### config.mk
export PLATFORM = ihp-sg13g2
export DESIGN_NAME = arb_req_agent
export DESIGN_NICKNAME = d
export VERILOG_FILES = /design/src/rtl/arb_req_pkg.sv /design/src/rtl/arb_req_fifo.sv /design/src/rtl/arb_req_agent.sv
export SDC_FILE = /design/constraint.sdc
export NUM_CORES = 1
export LEC_CHECK = 0
export ABC_AREA = 1
export BUFFER_PORTS_ARGS = -buffer_cell sg13g2_buf_2
export CELL_PAD_IN_SITES_DETAIL_PLACEMENT = 0
export CELL_PAD_IN_SITES_GLOBAL_PLACEMENT = 1
export CORE_ASPECT_RATIO = 0.6
export CORE_MARGIN = 25
export CORE_UTILIZATION = 51
export CTS_BUF_LIST = sg13g2_buf_4 sg13g2_buf_8
export DETAILED_ROUTE_END_ITERATION = 10
export PLACE_DENSITY_LB_ADDON = 0.1
export SKIP_LAST_GASP = 1
export SYNTH_ARGS = -nofsm -noshare
export SYNTH_HDL_FRONTEND = slang
export SYNTH_SLANG_ARGS = --single-unit
### constraint.sdc
create_clock -name clk -period 1.8 [get_ports clk]
set_input_delay 0.36 -clock clk [delete_from_list [all_inputs] [get_ports clk]]
set_output_delay 0.36 -clock clk [all_outputs]
set_load 0.01 [all_outputs]
### src/rtl/arb_req_pkg.sv
// Shared state encoding, default sizes and helpers for the arbiter requester agent.
package arb_req_pkg;

  typedef enum logic [1:0] {
    ST_IDLE    = 2'd0,
    ST_REQ     = 2'd1,
    ST_XFER    = 2'd2,
    ST_RELEASE = 2'd3
  } state_t;

  localparam int DEF_FIFO_DEPTH  = 8;
  localparam int DEF_TIMEOUT_CYC = 64;

  function automatic int clog2(input int value);
    int result = 0;
    while ((1 << result) < value) result++;
    return result;
  endfunction

endpackage

### src/rtl/arb_req_fifo.sv
// Beat buffer of {data, last} that also counts complete packets and forces
// last on a non-last beat that would fill the buffer with no packet inside.
module arb_req_fifo
  import arb_req_pkg::*;
#(
  parameter int DATA_W = 32,
  parameter int DEPTH  = DEF_FIFO_DEPTH,
  localparam int AW    = clog2(DEPTH)
) (
  input  logic              clk,
  input  logic              rst_n,
  input  logic              push,
  input  logic [DATA_W-1:0] push_data,
  input  logic              push_last,
  input  logic              pop,
  output logic [DATA_W-1:0] head_data,
  output logic              head_last,
  output logic [AW:0]       count,
  output logic              full,
  output logic              empty,
  output logic [AW:0]       pkt_cnt,
  output logic              trunc
);

  localparam logic [AW:0] FULL_CNT   = (AW+1)'(DEPTH);
  localparam logic [AW:0] ALMOST_CNT = FULL_CNT - 1'b1;

  logic [DATA_W:0] mem [DEPTH];
  logic [AW-1:0]   wr_ptr;
  logic [AW-1:0]   rd_ptr;
  logic            store_last;
  logic            pkt_inc;
  logic            pkt_dec;

  assign full       = (count == FULL_CNT);
  assign empty      = (count == '0);
  assign trunc      = push && !push_last && !pop && (count == ALMOST_CNT) && (pkt_cnt == '0);
  assign store_last = push_last | trunc;
  assign head_data  = mem[rd_ptr][DATA_W:1];
  assign head_last  = mem[rd_ptr][0];
  assign pkt_inc    = push & store_last;
  assign pkt_dec    = pop & head_last;

  // Storage needs no reset: pointers and counts define what is valid.
  always_ff @(posedge clk) begin
    if (push) mem[wr_ptr] <= {push_data, store_last};
  end

  always_ff @(posedge clk or negedge rst_n) begin
    if (!rst_n) begin
      wr_ptr  <= '0;
      rd_ptr  <= '0;
      count   <= '0;
      pkt_cnt <= '0;
    end else begin
      if (push) wr_ptr <= wr_ptr + 1'b1;
      if (pop)  rd_ptr <= rd_ptr + 1'b1;
      case ({push, pop})
        2'b10:   count <= count + 1'b1;
        2'b01:   count <= count - 1'b1;
        default: count <= count;
      endcase
      case ({pkt_inc, pkt_dec})
        2'b10:   pkt_cnt <= pkt_cnt + 1'b1;
        2'b01:   pkt_cnt <= pkt_cnt - 1'b1;
        default: pkt_cnt <= pkt_cnt;
      endcase
    end
  end

endmodule

### src/rtl/arb_req_agent.sv
// Requester agent: buffers packets, requests the arbiter and streams a packet while granted.
// Optional request-wait timeout flag is built when ARB_REQ_TIMEOUT_EN is defined.
module arb_req_agent
  import arb_req_pkg::*;
#(
  parameter int DATA_W      = 32,
  parameter int FIFO_DEPTH  = DEF_FIFO_DEPTH,
  parameter int TIMEOUT_CYC = DEF_TIMEOUT_CYC
) (
  input  logic              clk,
  input  logic              rst_n,
  input  logic              s_valid,
  output logic              s_ready,
  input  logic [DATA_W-1:0] s_data,
  input  logic              s_last,
  output logic              req,
  input  logic              grant,
  output logic              bus_valid,
  output logic [DATA_W-1:0] bus_data,
  output logic              bus_last,
  output logic              busy,
  input  logic              err_clr,
  output logic              trunc_err,
  output logic              grant_lost_err,
  output logic              req_timeout
);

  localparam int AW = clog2(FIFO_DEPTH);

  state_t            state_q;
  state_t            state_d;
  logic              req_d;
  logic              push;
  logic              pop;
  logic              fifo_full;
  logic              fifo_empty;
  logic              head_last;
  logic              trunc;
  logic              grant_lost_set;
  logic [DATA_W-1:0] head_data;
  logic [AW:0]       unused_fifo_count;
  logic [AW:0]       pkt_cnt;

  assign s_ready = !fifo_full;
  assign push    = s_valid & s_ready;

  arb_req_fifo #(
    .DATA_W (DATA_W),
    .DEPTH  (FIFO_DEPTH)
  ) u_fifo (
    .clk       (clk),
    .rst_n     (rst_n),
    .push      (push),
    .push_data (s_data),
    .push_last (s_last),
    .pop       (pop),
    .head_data (head_data),
    .head_last (head_last),
    .count     (unused_fifo_count),
    .full      (fifo_full),
    .empty     (fifo_empty),
    .pkt_cnt   (pkt_cnt),
    .trunc     (trunc)
  );

  always_ff @(posedge clk or negedge rst_n) begin
    if (!rst_n) begin
      state_q <= ST_IDLE;
      req     <= 1'b0;
    end else begin
      state_q <= state_d;
      req     <= req_d;
    end
  end

  // Bus beats appear only in XFER while granted, so the extra grant cycle after release is ignored.
  always_comb begin
    state_d        = state_q;
    req_d          = req;
    bus_valid      = 1'b0;
    pop            = 1'b0;
    grant_lost_set = 1'b0;
    case (state_q)
      ST_IDLE: begin
        if (pkt_cnt != '0) begin
          state_d = ST_REQ;
          req_d   = 1'b1;
        end
      end
      ST_REQ: begin
        req_d = 1'b1;
        if (grant) state_d = ST_XFER;
      end
      ST_XFER: begin
        if (grant) begin
          bus_valid = !fifo_empty;
          pop       = !fifo_empty;
          if (!fifo_empty && head_last) begin
            req_d   = 1'b0;
            state_d = ST_RELEASE;
          end
        end else begin
          grant_lost_set = 1'b1;
          state_d        = ST_REQ;
        end
      end
      ST_RELEASE: begin
        req_d = 1'b0;
        if (!grant) state_d = ST_IDLE;
      end
      default: begin
        state_d = ST_IDLE;
        req_d   = 1'b0;
      end
    endcase
  end

  assign bus_data = head_data;
  assign bus_last = bus_valid & head_last;
  assign busy     = (state_q != ST_IDLE);

  always_ff @(posedge clk or negedge rst_n) begin
    if (!rst_n) begin
      trunc_err      <= 1'b0;
      grant_lost_err <= 1'b0;
    end else begin
      if (trunc)        trunc_err <= 1'b1;
      else if (err_clr) trunc_err <= 1'b0;
      if (grant_lost_set) grant_lost_err <= 1'b1;
      else if (err_clr)   grant_lost_err <= 1'b0;
    end
  end

`ifdef ARB_REQ_TIMEOUT_EN
  localparam int            TW      = clog2(TIMEOUT_CYC) + 1;
  localparam logic [TW-1:0] TO_LAST = TW'(TIMEOUT_CYC - 1);

  logic [TW-1:0] wait_cnt;
  logic          timeout_q;

  // The wait counter restarts on every REQ entry and saturates; the request is never withdrawn.
  always_ff @(posedge clk or negedge rst_n) begin
    if (!rst_n) begin
      wait_cnt  <= '0;
      timeout_q <= 1'b0;
    end else begin
      if (state_q != ST_REQ)      wait_cnt <= '0;
      else if (wait_cnt != TO_LAST) wait_cnt <= wait_cnt + 1'b1;
      if ((state_q == ST_REQ) && (wait_cnt == TO_LAST)) timeout_q <= 1'b1;
      else if (err_clr)                                  timeout_q <= 1'b0;
    end
  end

  assign req_timeout = timeout_q;
`else
  assign req_timeout = 1'b0 & (TIMEOUT_CYC > 0);
`endif

endmodule

==> metrics.cfg, run 1 <==
[run_status]
status=completed

[timing]
drv_fanout=0
max_slew_margin_pct=88.1
finalHoldViolCount=0
worst_hold_slack_ps=210
period_share_pct=94.5
finalSetupTns_ps=0
setup_viol=0
slew_violations=0
fin_skew_ps=7.78
min_period_ps=1700
fmax_ghz=0.588
fin_ws_ps=99.8
tightest_slew_ps=298
rsz0062_at_grt=true

[drt]
routed_via_density=5.74
first_pass_iters=4
vias=9453
drt-total-wl_um=46300
dr_wl_metal4_um=572
drt_iter0_drc=355
wire_per_inst_um=28.1
metal3WireLength_um=22900
drc_errors=0
ant_nets=0
metal2_length_um=22900

[synth]
synthCells=1227
yosys.cell_types.count=30
ys_seq_elements=283
synth_area_leaders=dfrbpq_1 (58%), mux2_1 (14%), o21ai_1 (6.2%)
yosys.area.top_type_share_pct=58.4
yosys_most_used_dff=dfrbpq_1
ys_seq_area_share_pct=58.4
synth.most_common_cell=dfrbpq_1
yosys-top-cells-count=dfrbpq_1 (283), mux2_1 (180), o21ai_1 (162)
yosys.area.top_type=dfrbpq_1
syn_avg_cell_area_um2=19.4
synthesis.area_um2=23700
yosysWarnings=1

[global_routing]
grt_max_degree=9
overflow=0
groute.usage.overall_pct=8.30
grt_pass1_wl_um=69900
grt_pass1_vias=10200
antenna_found_initial=0

[final_layout]
syn2layout_area_growth_pct=19.3
final_core_util_pct=62.7
n_fill_cell=2231
finalNetCount=1682
instances_no_fill=1647
regArea_um2=13900
final_layout_size_suffix_gt1_share_pct=14.1
diodes=0
fin_area_um2=28300
multi_input_area_um2=8380

[critical_path]
arrival_ps=1340
rrSetupSlack_ps=190
required_ps=1440
reg2regPathDepth=12
worstReg2RegEnd=u_fifo.pkt_cnt[3]
critPathMaxFanout=8
criticalPathCategory=flip-flop to output port
r2r-start=u_fifo.rd_ptr[1]
critPathCaptureType=output port
startpoint_type=flip-flop

[cts]
clock-root-buffer=buf_8
clk_pin_slew_ps=30
cts_made_buffers=45
clk_path_buf_depth=3
clock_sinks=283
cts_htree_levels=3
cts_tree=done
worstSkewPairLatency_ps=300

[floorplan]
ios=78
design.core.area_um2=45200
die_y_um=217
initial_utilization_pct=52.6
dieArea_um2=71400
die_w_um=329
n_tap_cell=0
rows=43

[place]
place_area_um2=26700
gp_congestion=0.484
numPortBuffers=76
placed_cells=1587
pre_cts_slack_ps=32.1
hpwl_um=34100

[job]
maxCapViolCount=0

[worst_hold_path]
holdPathStages=2
min_to=grant_lost_err
hold_path.class=input pin to flip-flop
hold_start=err_clr

[pwr]
peakVddDrop_mv=29.1
p_leak_nw=1230
total_power_mw=25.1
power_density_nw_per_um2=886

[layout by cell type (no fill, tap or decap)]
master,Yosys,final
a21o_1,5,5
a21oi_1,66,64
a21oi_2,1,3
a221oi_1,50,50
a22oi_1,34,34
buf_1,85,63
buf_2,29,113
buf_4,1,23
buf_8,1,73
dfrbpq_1,283,280
dfrbpq_2,0,3
inv_1,103,101
inv_2,2,1
inv_4,1,5
mux2_1,180,180
nand2_1,138,138
nand2_2,6,6
nand2b_1,6,6
nand3_1,8,8
nand3b_1,4,4
nor2_1,21,21
nor2_2,2,2
nor2b_1,14,13
nor2b_2,1,2
nor3_1,4,4
nor3_2,1,1
o21ai_1,162,162
tiehi,1,264
tielo,1,1
xnor2_1,16,16
xor2_1,1,1
[cell type report]
cell class	count	area share [%]
sequential	283	49.0
clock inverter	1	0.0384
timing repair buffer	223	8.41
tie	265	6.79
multi-input combinational	720	29.6
inverter	106	2.12
clock buffer	49	4.08
[flip-flops by register name, summed over array words and instances (netlist names)]
| register | count |
|---|---|
| u_fifo.mem | 264 |
| u_fifo.pkt_cnt | 4 |
| req | 1 |
| u_fifo.count | 4 |
| u_fifo.rd_ptr | 3 |
| trunc_err | 1 |
| state_q | 2 |
| grant_lost_err | 1 |
| u_fifo.wr_ptr | 3 |
[worst max-delay path by stage]
stage | from | endpoint | slack (ps) | cells after the start
6_report | u_fifo.rd_ptr[0] | bus_data[8] | 100 | 7
5_1_grt | u_fifo.rd_ptr[0] | bus_data[8] | -40 | 7
4_1_cts | u_fifo.rd_ptr[1] | bus_data[29] | -30 | 8
3_5_place_dp | u_fifo.rd_ptr[1] | bus_data[12] | 30 | 7
3_3_place_gp | u_fifo.rd_ptr[1] | bus_data[12] | 70 | 7
2_1_floorplan | grant | u_fifo.pkt_cnt[3] | 430 | 9
[worst max-delay path, cell delays in order (launching register included)]
cell and delay (ps):
dfrbpq_2 230, nand2_2 80, inv_4 90, buf_8 120
buf_2 130, nand2_1 80, a22oi_1 170, buf_2 140
[per-layer routing]
metal	up-vias	share of wire [%]	track usage, %
Metal1	5003	-	-
Metal2	4336	49	17.7
Metal3	112	49	15.7
Metal4	2	1.2	0
Metal5	-	0.011	0
[report_power, final]
| part | switching (mW) | internal, mW | total, mW |
|---|---|---|---|
| clock network | 1.59 | 2.01 | 3.60 |
| registers | 0.965 | 12.8 | 13.8 |
| logic | 3.99 | 3.75 | 7.74 |
[timing repair]
| action | CTS | global route |
|---|---|---|
| hold buffers | 0 | 0 |
| pin swaps | 7 | 11 |
| setup buffers | 6 | 4 |
| setup endpoints to repair | 33 | 35 |
| gates resized for setup | 41 | 40 |
[cells by family after synthesis]
family | synth area share (%)
AOI/OAI and AO/OA | 13.6
DFF | 58.4
buffers and inverters | 6.33
and+or+nand+nor | 6.78
muxes | 13.8
xor gates and xnor gates | 1.04
other | 0.0611
Note: power is estimated with default switching activity, not from simulation.
==> run 2, diff against run 1 <==
--- a/config.mk
+++ b/config.mk
@@ -11,7 +11,7 @@
 export CELL_PAD_IN_SITES_GLOBAL_PLACEMENT = 1
 export CORE_ASPECT_RATIO = 0.6
 export CORE_MARGIN = 25
-export CORE_UTILIZATION = 51
+export CORE_UTILIZATION = 55
 export CTS_BUF_LIST = sg13g2_buf_4 sg13g2_buf_8
 export DETAILED_ROUTE_END_ITERATION = 10
 export PLACE_DENSITY_LB_ADDON = 0.1
==> constraint.sdc (replaced) <==
create_clock -name clk -period 1.99 [get_ports clk]
set_input_delay 0.398 -clock clk [delete_from_list [all_inputs] [get_ports clk]]
set_output_delay 0.398 -clock clk [all_outputs]
set_load 0.01 [all_outputs]
==> run 2 against run 1 <==
Compared with the run above: clock power shrank 10%; critical path depth down 2; design area shrank 1.8%; non-clock buffer count is 6 lower; hold slack gained 58 ps; worst setup slack better by 53 ps; via count is essentially flat; sequential power is 9% lower; global-route usage is 0.50 points higher; core utilization up 2.8 points; largest cell class unchanged.
==> metrics.cfg, run 2 (synthesized netlist as in run 1, its figures left out) <==
[timing]
setup_viol=0  ; unchanged
fin_skew_ps=6.98  ; -0.798 ps
tightest_slew_ps=317  ; +19.7 ps
min_period_ps=1840
finalHoldViolCount=0  ; unchanged
fmax_ghz=0.544
period_share_pct=92.3
drv_fanout=0  ; unchanged
rsz0062_at_grt=false
max_slew_margin_pct=87.3  ; -0.79 points
fin_ws_ps=152  ; +52.5 ps
slew_violations=0  ; unchanged

[pwr]
combPwrFrac_pct=29.3  ; -1.5 points
total_power_mw=22.2  ; -12%
switchingPower_mw=5.83  ; -11%
peakVddDrop_mv=14.4  ; -51%
power_density_nw_per_um2=799  ; -9.9%
p_leak_nw=1080  ; -12%
power_frac_clock_pct=14.6  ; +0.3 points
p_int_mw=16.4  ; -12%
power_frac_seq_pct=56.1  ; +1.3 points
switching_share_pct=26.2  ; +0.14 points

[global_routing]
grt_max_degree=9  ; unchanged
grtUsagemetal2_pct=19.9  ; +2.2 points
groute.usage.overall_pct=8.80  ; +0.50 points
grt-busiest-layer=Metal2
overflow=0  ; unchanged
metal4_usage_pct=0  ; unchanged
grt_pass1_wl_um=70100  ; +0.30%
grt_pass1_vias=10100  ; -0.26%
grtUsagemetal3_pct=15.7  ; +0.058 points
antenna_found_initial=0  ; unchanged

[final_layout]
n_fill_cell=2037  ; -8.7%
final_layout_size_suffix_gt1_share_pct=11.1  ; -3.0 points
max_flop_register=u_fifo.mem
syn2layout_area_growth_pct=17.1
finalNetCount=1676  ; -0.36%
final_core_util_pct=65.5  ; +2.8 points
fin_area_um2=27800  ; -1.8%
final_common_cell=dfrbpq_1
diodes=0  ; unchanged
largest_reg_flops=264  ; unchanged
layout_common_cells=dfrbpq_1 (281), tiehi (264), mux2_1 (180), o21ai_1 (162), nand2_1 (138)
reg_top3=u_fifo.mem: 264 flops, u_fifo.count: 4 flops, u_fifo.pkt_cnt: 4 flops

[critical_path]
critical-path-top-delay-family=buffers and inverters
critPathMaxFanout=8  ; unchanged
arrival_ps=1440  ; +100 ps
crit_path_cell_trace=inv_2, buf_1, a221oi_1, a22oi_1, buf_2
required_ps=1590  ; +150 ps
startpoint_type=flip-flop
critPathCaptureType=output port
criticalPathCategory=flip-flop to output port
path_buf_inv=3  ; -1
slowest_delay_ps=310  ; +80 ps
rrSetupSlack_ps=190  ; about the same
slowest_stage=dfrbpq_1

[floorplan]
n_tap_cell=0  ; unchanged
ios=78  ; unchanged
design.core.area_um2=42400  ; -6.0%
initial_utilization_pct=56.0  ; +3.4 points
rows=42  ; -2.3%
die_y_um=211  ; -2.9%
dieArea_um2=67100  ; -5.9%
die_w_um=318  ; -3.1%

[drt]
drt_iter0_drc=436  ; +23%
wire_per_inst_um=27.7  ; -1.5%
vias=9447  ; -0.063%
first_pass_iters=7  ; +3
routed_via_density=5.76  ; +0.30%
drt-total-wl_um=45500  ; -1.8%
ant_nets=0  ; unchanged
drc_errors=0  ; unchanged

[place]
gp_congestion=0.477  ; -1.4%
place_area_um2=26600  ; -0.49%
numPortBuffers=76  ; unchanged
hpwl_um=34100  ; about the same
pre_cts_slack_ps=118  ; +86.0 ps

[cts]
cts_htree_levels=3  ; unchanged
clk_pin_slew_ps=30  ; about the same
clock_sinks=283  ; unchanged
worstSkewPairLatency_ps=290  ; about the same
clk_path_buf_depth=3  ; unchanged
clock-root-buffer=buf_8
cts_tree=done
cts_made_buffers=45  ; unchanged

[worst_hold_path]
hold_path.class=input pin to flip-flop

[job]
maxCapViolCount=0  ; unchanged

[run_status]
status=completed

run 2: cell count changes in the layout (fill, tap and decap cells not counted), moves of 2 or more:
| cell | previous run | this run |
|---|---|---|
| buf_2 | 113 | 104 |
| inv_4 | 5 | 3 |
| buf_8 | 73 | 54 |
| a21oi_1 | 64 | 66 |
| buf_1 | 63 | 102 |
| a21oi_2 | 3 | 1 |
| buf_4 | 23 | 6 |
run 2: metal layers:
| layer | vias up | routed length, µm | part of all wire [%] |
|---|---|---|---|
| Metal3 | 114 | 22000 | 48 |
| Metal1 | 5003 | - | - |
| Metal2 | 4330 | 23000 | 51 |
| Metal4 | 0 | 481 | 1.1 |
| Metal5 | - | 0 | 0 |
run 2: final timing paths:
| kind | start | end | cells after the start |
|---|---|---|---|
| worst max-delay path | u_fifo.rd_ptr[2] | bus_data[30] | 5 |
| worst min-delay path | err_clr | grant_lost_err | 2 |
| worst max register to register | u_fifo.count[2] | u_fifo.mem[0][1] | 11 |
| worst min register to register | req | req | 2 |
| max in group asynchronous | rst_n | u_fifo.rd_ptr[2] | 2 |
| min in group asynchronous | rst_n | trunc_err | 1 |
run 2: power by group through the flow:
stage                     sequential, mW  combinational (mW)  clock (mW)
final                               12.5                6.52        3.24
after global routing                12.6                7.28        3.49
after CTS                           12.5                6.54        3.28
after detailed placement            12.5                6.47           0
after global placement              12.5                6.35           0
after floorplan                     12.2                4.42           0
run 2: layout make-up:
cell class	instances	area, µm²	share of cell area [%]
multi-input cells	720	8370	30.1
inverters	106	591	2.13
tie cells	265	1920	6.92
clock buffers	49	1160	4.16
flip-flops and latches	283	13900	49.9
repair buffers	217	1890	6.79
clock inverters	1	10.9	0.0392
run 2: timing repair:
item,in CTS,in global routing
setup buffers,3,0
hold buffers,0,0
gates resized for setup,3,16
setup endpoints to repair,27,32
pin swaps,1,0
run 2: metrics by stage:
| stage | hold slack [ps] | setup TNS [ps] | instances |
|---|---|---|---|
| after floorplan | 258 | 0 | 1490 |
| after global placement | 277 | 0 | 1588 |
| after detailed placement | 282 | 0 | 1588 |
| after CTS | 245 | -37.3 | 1641 |
| after global routing | 243 | 0 | 1641 |
| final | 268 | 0 | 1641 |
==> run 3, diff against run 2 <==
--- a/config.mk
+++ b/config.mk
@@ -15,6 +15,7 @@
 export CTS_BUF_LIST = sg13g2_buf_4 sg13g2_buf_8
 export DETAILED_ROUTE_END_ITERATION = 10
 export PLACE_DENSITY_LB_ADDON = 0.1
+export RECOVER_POWER = 50
 export SKIP_LAST_GASP = 1
 export SYNTH_ARGS = -nofsm -noshare
 export SYNTH_HDL_FRONTEND = slang
==> run 3 against run 2 <==
Compared with the run above: first-iteration DRC count shrank 1.6%; sequential power barely moved; design area is 0.35% lower; routed wire length about the same; die area unchanged; combinational power shrank 0.8%; critical endpoint unchanged; largest cell class unchanged; highest routed layer unchanged.
==> metrics.cfg, run 3 (synthesized netlist as in run 1, its figures left out) <==
[floorplan]
ios=78  ; unchanged
die_y_um=211  ; unchanged
rows=42  ; unchanged
initial_utilization_pct=56.0  ; unchanged
die_w_um=318  ; unchanged
dieArea_um2=67100  ; unchanged
design.core.area_um2=42400  ; unchanged
n_tap_cell=0  ; unchanged

[drt]
drt_iter0_drc=429  ; -1.6%
drc_errors=0  ; unchanged
ant_nets=0  ; unchanged
dr_wl_metal4_um=655  ; +36%
routed_via_density=5.75  ; -0.11%
vias=9437  ; -0.11%
metal2_length_um=22900  ; -0.63%
metal3WireLength_um=22000  ; -0.10%
first_pass_iters=8  ; +1
drt-total-wl_um=45500  ; about the same
wire_per_inst_um=27.7  ; about the same

[timing]
fmax_ghz=0.545  ; +0.16%
rsz0062_at_grt=false
drv_fanout=0  ; unchanged
min_period_ps=1830  ; -3.00 ps
slew_violations=0  ; unchanged
period_share_pct=92.2  ; -0.15 points
finalHoldViolCount=0  ; unchanged
fin_skew_ps=6.74  ; -0.237 ps
max_slew_margin_pct=85.9  ; -1.4 points
setup_viol=0  ; unchanged
tightest_slew_ps=352  ; +35.1 ps
worst_hold_slack_ps=271  ; +3.03 ps

[cts]
clock-root-buffer=buf_8
clk_pin_slew_ps=30  ; about the same
worstSkewPairLatency_ps=290  ; about the same
clock_sinks=283  ; unchanged
cts_made_buffers=45  ; unchanged
cts_tree=done
cts_htree_levels=3  ; unchanged
clk_path_buf_depth=3  ; unchanged

[place]
hpwl_um=34100  ; unchanged
place_area_um2=26600  ; unchanged
gp_congestion=0.477  ; unchanged
numPortBuffers=76  ; unchanged

[pwr]
switching_share_pct=26.2  ; about the same
power_density_nw_per_um2=800  ; +0.13%
power_frac_seq_pct=56.2  ; about the same
switchingPower_mw=5.81  ; -0.23%
peakVddDrop_mv=14.1  ; -1.9%
combPwrFrac_pct=29.2  ; about the same
p_int_mw=16.4  ; -0.23%
power_frac_clock_pct=14.6  ; about the same
p_leak_nw=1080  ; about the same

[critical_path]
arrival_ps=1440  ; about the same
startpoint_type=flip-flop
criticalPathCategory=flip-flop to output port
reg2regPathDepth=10  ; -1
critPathMaxFanout=7  ; -1
critPathCaptureType=output port
required_ps=1590  ; about the same

[run_status]
status=completed

[job]
maxCapViolCount=0  ; unchanged

[final_layout]
diodes=0  ; unchanged
final_common_cell=dfrbpq_1
n_fill_cell=2052  ; +0.74%
layout_common_cells=dfrbpq_1 (281), tiehi (264), mux2_1 (180), o21ai_1 (162), nand2_1 (141)
multi_input_area_um2=8350  ; -0.17%
final_layout_size_suffix_gt1_share_pct=9.87  ; -1.2 points
finalNetCount=1676  ; unchanged
largest_reg_flops=264  ; unchanged
fin_area_um2=27700  ; -0.35%
reg_top3=u_fifo.mem: 264 flops, u_fifo.count: 4 flops, u_fifo.pkt_cnt: 4 flops
max_flop_register=u_fifo.mem
syn2layout_area_growth_pct=16.7
regArea_um2=13900  ; unchanged

[global_routing]
groute.usage.overall_pct=8.80  ; unchanged
antenna_found_initial=0  ; unchanged
overflow=0  ; unchanged
grt_pass1_wl_um=70100  ; unchanged
grt_max_degree=9  ; unchanged
grt_pass1_vias=10100  ; unchanged

[worst_hold_path]
holdPathStages=2  ; unchanged
hold_path.class=input pin to flip-flop

## run 3: cell types whose count changed in the layout (fill, tap and decap cells not counted), moves of 2 or more
cell	change
buf_1	+16
buf_8	-3
buf_4	-2
buf_2	-11
nand2_1	+3
nand2_2	-3
## run 3: metal layers
metal / GRT usage, % / vias to the layer above / part of all wire, %
Metal5: 0 / - / 0
Metal4: 0 / 0 / 1.4
Metal3: 15.7 / 125 / 48
Metal2: 19.9 / 4308 / 50
Metal1: - / 5004 / -
## run 3: cell type report
type                       instances  area share, %
clock inverter                     1         0.0393
inverter                         106           2.13
sequential                       283           50.1
timing repair buffer             217           6.52
clock buffer                      49           4.17
multi-input combinational        720           30.1
tie                              265           6.94
## run 3: worst max-delay path, cell delays in order (launching register included)
cell and delay (ps):
dfrbpq_2 230, inv_4 70, nor2_2 110, buf_4 160, buf_1 160, a221oi_1 110, a22oi_1 170, buf_2 140
## run 3: through the flow
stage	utilization, %	worst slack (ps)	std cells	TNS (ps)	total power, mW
final	65.3	155	1641	0	22.2
after global placement	62.6	209	1588	0	18.8
after floorplan	-	577	1490	0	16.6
after global routing	65.3	3.02	1641	0	23.4
after CTS	65.4	-37.3	1641	-37.3	22.3
after detailed placement	62.6	118	1588	0	19.0
## run 3: power groups by stage
stage	Sequential (mW)	Combinational [mW]	Clock (mW)
after global placement	12.5	6.35	0
after detailed placement	12.5	6.47	0
final	12.5	6.47	3.23
after CTS	12.5	6.54	3.28
after floorplan	12.2	4.42	0
after global routing	12.6	7.24	3.49
## run 3: what timing repair did
item / CTS / global route
endpoints found under the setup margin: 27 / 32
pin swaps: 1 / 0
setup buffers: 3 / 0
resized for setup: 3 / 16
cloned: 0 / 0
hold buffers: 0 / 0
## run 3: final timing paths
kind | slack [ps] | from | end
worst max-delay path | 160 | u_fifo.rd_ptr[1] | bus_data[30]
worst min-delay path | 270 | err_clr | grant_lost_err
worst max register to register | 200 | u_fifo.count[2] | u_fifo.mem[6][11]
worst min register to register | 290 | req | req
max in group asynchronous | 1200 | rst_n | u_fifo.rd_ptr[2]
min in group asynchronous | 460 | rst_n | u_fifo.pkt_cnt[3]
